===== src/rtl/immediate_generator_pkg.sv =====
// Shared opcode constants and immediate-format enum for the RV64I immediate generator.
package immediate_generator_pkg;

  localparam logic [6:0] OP_IMM    = 7'b0010011;
  localparam logic [6:0] OP_LOAD   = 7'b0000011;
  localparam logic [6:0] OP_JALR   = 7'b1100111;
  localparam logic [6:0] OP_IMM32  = 7'b0011011;
  localparam logic [6:0] OP_STORE  = 7'b0100011;
  localparam logic [6:0] OP_BRANCH = 7'b1100011;
  localparam logic [6:0] OP_LUI    = 7'b0110111;
  localparam logic [6:0] OP_AUIPC  = 7'b0010111;
  localparam logic [6:0] OP_JAL    = 7'b1101111;

  typedef enum logic [2:0] {
    FMT_I,
    FMT_S,
    FMT_B,
    FMT_U,
    FMT_J,
    FMT_NONE
  } imm_fmt_e;

endpackage


===== src/rtl/imm_format_decode.sv =====
// Maps a 7-bit opcode to its immediate format; unknown opcodes give FMT_NONE and valid=0.
module imm_format_decode
  import immediate_generator_pkg::*;
(
  input  logic [6:0] opcode,
  output imm_fmt_e   fmt,
  output logic       valid
);

  always_comb begin
    fmt = FMT_NONE;
    unique case (opcode)
      OP_IMM, OP_LOAD, OP_JALR, OP_IMM32: fmt = FMT_I;
      OP_STORE:                           fmt = FMT_S;
      OP_BRANCH:                          fmt = FMT_B;
      OP_LUI, OP_AUIPC:                   fmt = FMT_U;
      OP_JAL:                             fmt = FMT_J;
      default:                            fmt = FMT_NONE;
    endcase
  end

  assign valid = (fmt != FMT_NONE);

endmodule


===== src/rtl/immediate_generator.sv =====
// RV64I immediate generator: field assembly and sign extension, plus a sticky illegal-opcode flag.
// Define IMM_REG_EN to register imm/imm_valid (1-cycle latency).
module immediate_generator
  import immediate_generator_pkg::*;
#(
  parameter int unsigned XLEN = 64
) (
  input  logic            clk,
  input  logic            rst,
  input  logic [31:0]     instruction,
  output logic [XLEN-1:0] imm,
  output logic            imm_valid,
  output logic            illegal_seen
);

  imm_fmt_e        fmt;
  logic            valid_comb;
  logic [XLEN-1:0] imm_comb;
  logic            sign;
  logic            illegal_q;

  assign sign = instruction[31];

  imm_format_decode u_decode (
    .opcode (instruction[6:0]),
    .fmt    (fmt),
    .valid  (valid_comb)
  );

  always_comb begin
    imm_comb = '0;
    case (fmt)
      FMT_I: imm_comb = {{(XLEN-12){sign}}, instruction[31:20]};
      FMT_S: imm_comb = {{(XLEN-12){sign}}, instruction[31:25], instruction[11:7]};
      FMT_B: imm_comb = {{(XLEN-13){sign}}, instruction[31], instruction[7],
                         instruction[30:25], instruction[11:8], 1'b0};
      FMT_U: imm_comb = {{(XLEN-32){sign}}, instruction[31:12], 12'b0};
      FMT_J: imm_comb = {{(XLEN-21){sign}}, instruction[31], instruction[19:12],
                         instruction[20], instruction[30:21], 1'b0};
      default: imm_comb = '0;
    endcase
  end

`ifdef IMM_REG_EN
  logic [XLEN-1:0] imm_q;
  logic            valid_q;

  always_ff @(posedge clk) begin
    if (rst) begin
      imm_q   <= '0;
      valid_q <= 1'b0;
    end else begin
      imm_q   <= imm_comb;
      valid_q <= valid_comb;
    end
  end

  assign imm       = imm_q;
  assign imm_valid = valid_q;
`else
  assign imm       = imm_comb;
  assign imm_valid = valid_comb;
`endif

  // Sticky: reset has priority over a concurrent invalid opcode.
  always_ff @(posedge clk) begin
    if (rst) begin
      illegal_q <= 1'b0;
    end else if (!imm_valid) begin
      illegal_q <= 1'b1;
    end
  end

  assign illegal_seen = illegal_q;

endmodule


===== config.mk =====
export PLATFORM = ihp-sg13g2
export DESIGN_NAME = immediate_generator
export DESIGN_NICKNAME = d
export VERILOG_FILES = /design/src/rtl/immediate_generator_pkg.sv /design/src/rtl/imm_format_decode.sv /design/src/rtl/immediate_generator.sv
export SDC_FILE = /design/constraint.sdc
export NUM_CORES = 1
export LEC_CHECK = 0
export BUFFER_PORTS_ARGS = -buffer_cell sg13g2_buf_2
export CAP_MARGIN = 5
export CORE_AREA = 20 20 83 86
export DETAILED_ROUTE_END_ITERATION = 16
export DIE_AREA = 0 0 103 106
export GPL_TIMING_DRIVEN = 0
export HOLD_SLACK_MARGIN = 0.03
export PLACE_DENSITY_LB_ADDON = 0.1
export SYNTH_ARGS = -nofsm -noshare
export SYNTH_HDL_FRONTEND = slang
export SYNTH_SLANG_ARGS = --single-unit
export TNS_END_PERCENT = 50

===== constraint.sdc =====
create_clock -name clk -period 2.1 [get_ports clk]
set_clock_uncertainty 0.1 [all_clocks]
set_input_delay 0.525 -clock clk [delete_from_list [all_inputs] [get_ports clk]]
set_output_delay 0.525 -clock clk [all_outputs]
set_load 0.01 [all_outputs]

==> impl_metrics.py <==
metrics = {
    "power_and_ir_drop": {
        "peakVddDrop_mv": 0.960,
        "p_comb_share_pct": 80.5,
        "seq-power_mw": 0.0270,
        "cellPowerDensity_mw_per_mm2": 56.6,
        "switching_share_pct": 38.7,
        "comb_cell_power_mw": 0.111,
        "power_leakage_nw": 104,
        "p_switching_mw": 0.0535,
        "internal_power_mw": 0.0847,
        "p_seq_share_pct": 19.5,
        "p_total_mw": 0.138,
        "power_leader": "combinational cells",
    },
    "timing": {
        "rsz0062_at_grt": "yes",
        "max_freq_mhz": 488,
        "fin_crit_sh_pct": 97.6,
        "setup_tns_ps": 0,
        "hold_ws_ps": 179,
        "finalCriticalPeriod_ps": 2050,
        "setup_viol": 0,
        "hold_violations": 0,
        "relSlewSlack_pct": 89.2,
        "maxSlewViolCount": 0,
        "worst_slew_pin_slew_ps": 272,
        "drv_fanout": 0,
    },
    "worst_setup_path": {
        "crit_path_cell_trace": "buf_4 > nand2b_2 > nor4_2 > buf_2 > buf_4 > o21ai_1 > o21ai_1 > buf_2",
        "path_delay_family": "buffers and inverters",
        "timing.critical_path.buf_inv": 4,
        "start_kind": "input port",
        "crit_type": "input port to primary output",
        "end_kind": "primary output",
        "critical_path.max_fanout": 7,
        "cp.required_ps": 1470,
        "crit_arrival_ps": 1430,
        "crit_slowest_cell": "nor4_2",
        "slowest_delay_ps": 200,
    },
    "global_route": {
        "gr-usage-metal4_pct": 0,
        "grt_max_degree": 9,
        "grt_util_metal2_pct": 19.4,
        "top_usage_layer": "Metal2",
        "grt_pass1_vias": 1234,
        "overflow": 0,
        "grtUsagemetal3_pct": 10.1,
        "grt_pass1_wl_um": 8620,
        "grtUsageTotal_pct": 7.02,
        "grt_antenna_before_repair": 0,
    },
    "layout": {
        "fillers": 224,
        "nets": 294,
        "areaGrowthSynthToFinish_pct": 98.1,
        "n_antenna_cell": 0,
        "layout_common_cells": "buf_2 (102), buf_1 (45), o21ai_1 (34)",
        "largest_reg_flops": 1,
        "final_util_pct": 64.8,
        "drive_gt1_share_pct": 49.2,
        "layout_commonest_cell": "buf_2",
        "instances_no_fill": 258,
    },
    "clock_tree": {
        "cts.clk_slew.worst_paths_ps": 0,
        "clk_latency_ps": 0,
        "holdBufCountCts": 0,
    },
    "route": {
        "drt-vias-per-instance": 4.79,
        "wl_um": 6040,
        "via_count": 1236,
        "detail_route.wl_per_cell_um": 23.4,
        "firstDrtPassIters": 4,
        "drtIter0Drc": 47,
        "final_antenna_net_count": 0,
        "drc": 0,
    },
    "min_path": {
        "min_path_type": "register to register",
    },
    "yosys": {
        "ys_types": 21,
        "syn_nets": 171,
        "synth_mux_area_share_pct": 0,
        "synth_flop_cell": "dfrbpq_1",
        "netlist_instances": 137,
        "yosysWarnings": 1,
        "seq_area_frac_synth_pct": 3.97,
        "syn_area_mm2": 0.00123,
        "synth-simple-area-share_pct": 39.6,
        "synth_seq_cells": 1,
        "synth_xor_area_share_pct": 0,
        "synth_compound_area_share_pct": 28.1,
        "synth_comb_area_leader": "simple AND/OR/NAND/NOR gates",
        "syn_area_per_cell_um2": 9.01,
    },
    "placement": {
        "io_buffers": 98,
        "dp.cells": 246,
        "hpwl_um": 5080,
        "gp_congestion": 0.584,
    },
    "status": {
        "status": "completed",
    },
    "floorplan": {
        "fp-row-count": 16,
        "well_tap_count": 0,
        "die_area_mm2": 0.0109,
        "ioPinCount": 100,
        "die_w_um": 103,
        "fp.coreArea_mm2": 0.00377,
        "die_y_um": 106,
        "start_util_pct": 32.7,
    },
    "job": {
        "maxCapViolations": 0,
    },
}
stage by stage:
stage	instance area, um2	setup WS, ps
2_1_floorplan	1240	68.7
3_3_place_gp	2120	-97.7
3_5_place_dp	2200	-290
4_1_cts	2300	9.60
5_1_grt	2440	-38.0
6_report	2440	49.9
cells in the mapped netlist, drive strengths merged, types with 2 or more instances:
| cell type | n | area (um2) |
|---|---|---|
| buf | 37 | 288 |
| o21ai | 34 | 308 |
| nand2 | 18 | 134 |
| inv | 10 | 54.4 |
| nor2b | 9 | 81.6 |
| nor3 | 6 | 76.2 |
| nor2 | 5 | 36.3 |
| nand2b | 3 | 27.2 |
| nand3 | 3 | 27.2 |
| nor4 | 3 | 65.3 |
| a221oi | 2 | 29.0 |
| and2 | 2 | 18.1 |
timing repair:
action / 4_1_cts / 5_1_grt
pin swaps: 5 / 10
gates cloned: 0 / 0
setup buffers: 6 / 6
gates resized for setup: 12 / 18
endpoints found under the setup margin: 57 / 46
worst paths after layout:
kind,cells after the start,from,to,slack (ps)
setup / recovery,8,instruction[3],imm[18],50
hold / removal,2,illegal_seen$_SDFFE_PP0N_,illegal_seen$_SDFFE_PP0N_,180
setup reg to reg,2,illegal_seen$_SDFFE_PP0N_,illegal_seen$_SDFFE_PP0N_,1620
hold reg to reg,2,illegal_seen$_SDFFE_PP0N_,illegal_seen$_SDFFE_PP0N_,180
per-layer routing:
metal	routed length, um	vias up
Metal5	0	-
Metal2	3590	547
Metal4	92	0
Metal3	2360	25
Metal1	-	664
worst reg2reg max path: stages (launching register included):
cell      delay, ps
dfrbpq_1        170
inv_1            40
a21oi_1          50
power groups by stage:
stage / Sequential [mW] / Clock [mW] / Combinational (mW)
3_5_place_dp: 0.0270 / 0 / 0.100
3_3_place_gp: 0.0269 / 0 / 0.0951
4_1_cts: 0.0270 / 0 / 0.105
2_1_floorplan: 0.0272 / 0 / 0.0429
5_1_grt: 0.0270 / 0 / 0.121
kinds of logic after synthesis:
group,count (synthesis)
buffers and inverters,47
AO/OA/AOI/OAI,37
other,1
flip-flops,1
AND/OR/NAND/NOR,51
cell type report:
cell class / instances / area [um2] / share of cell area [%]
repair buffers: 121 / 1160 / 47.4
multi-input cells: 88 / 867 / 35.5
plain buffers: 37 / 308 / 12.6
inverters: 10 / 54.4 / 2.23
flip-flops and latches: 1 / 49.0 / 2.00
tie cells: 1 / 7.26 / 0.297
No activity file was read; power rests on OpenSTA's default activity.
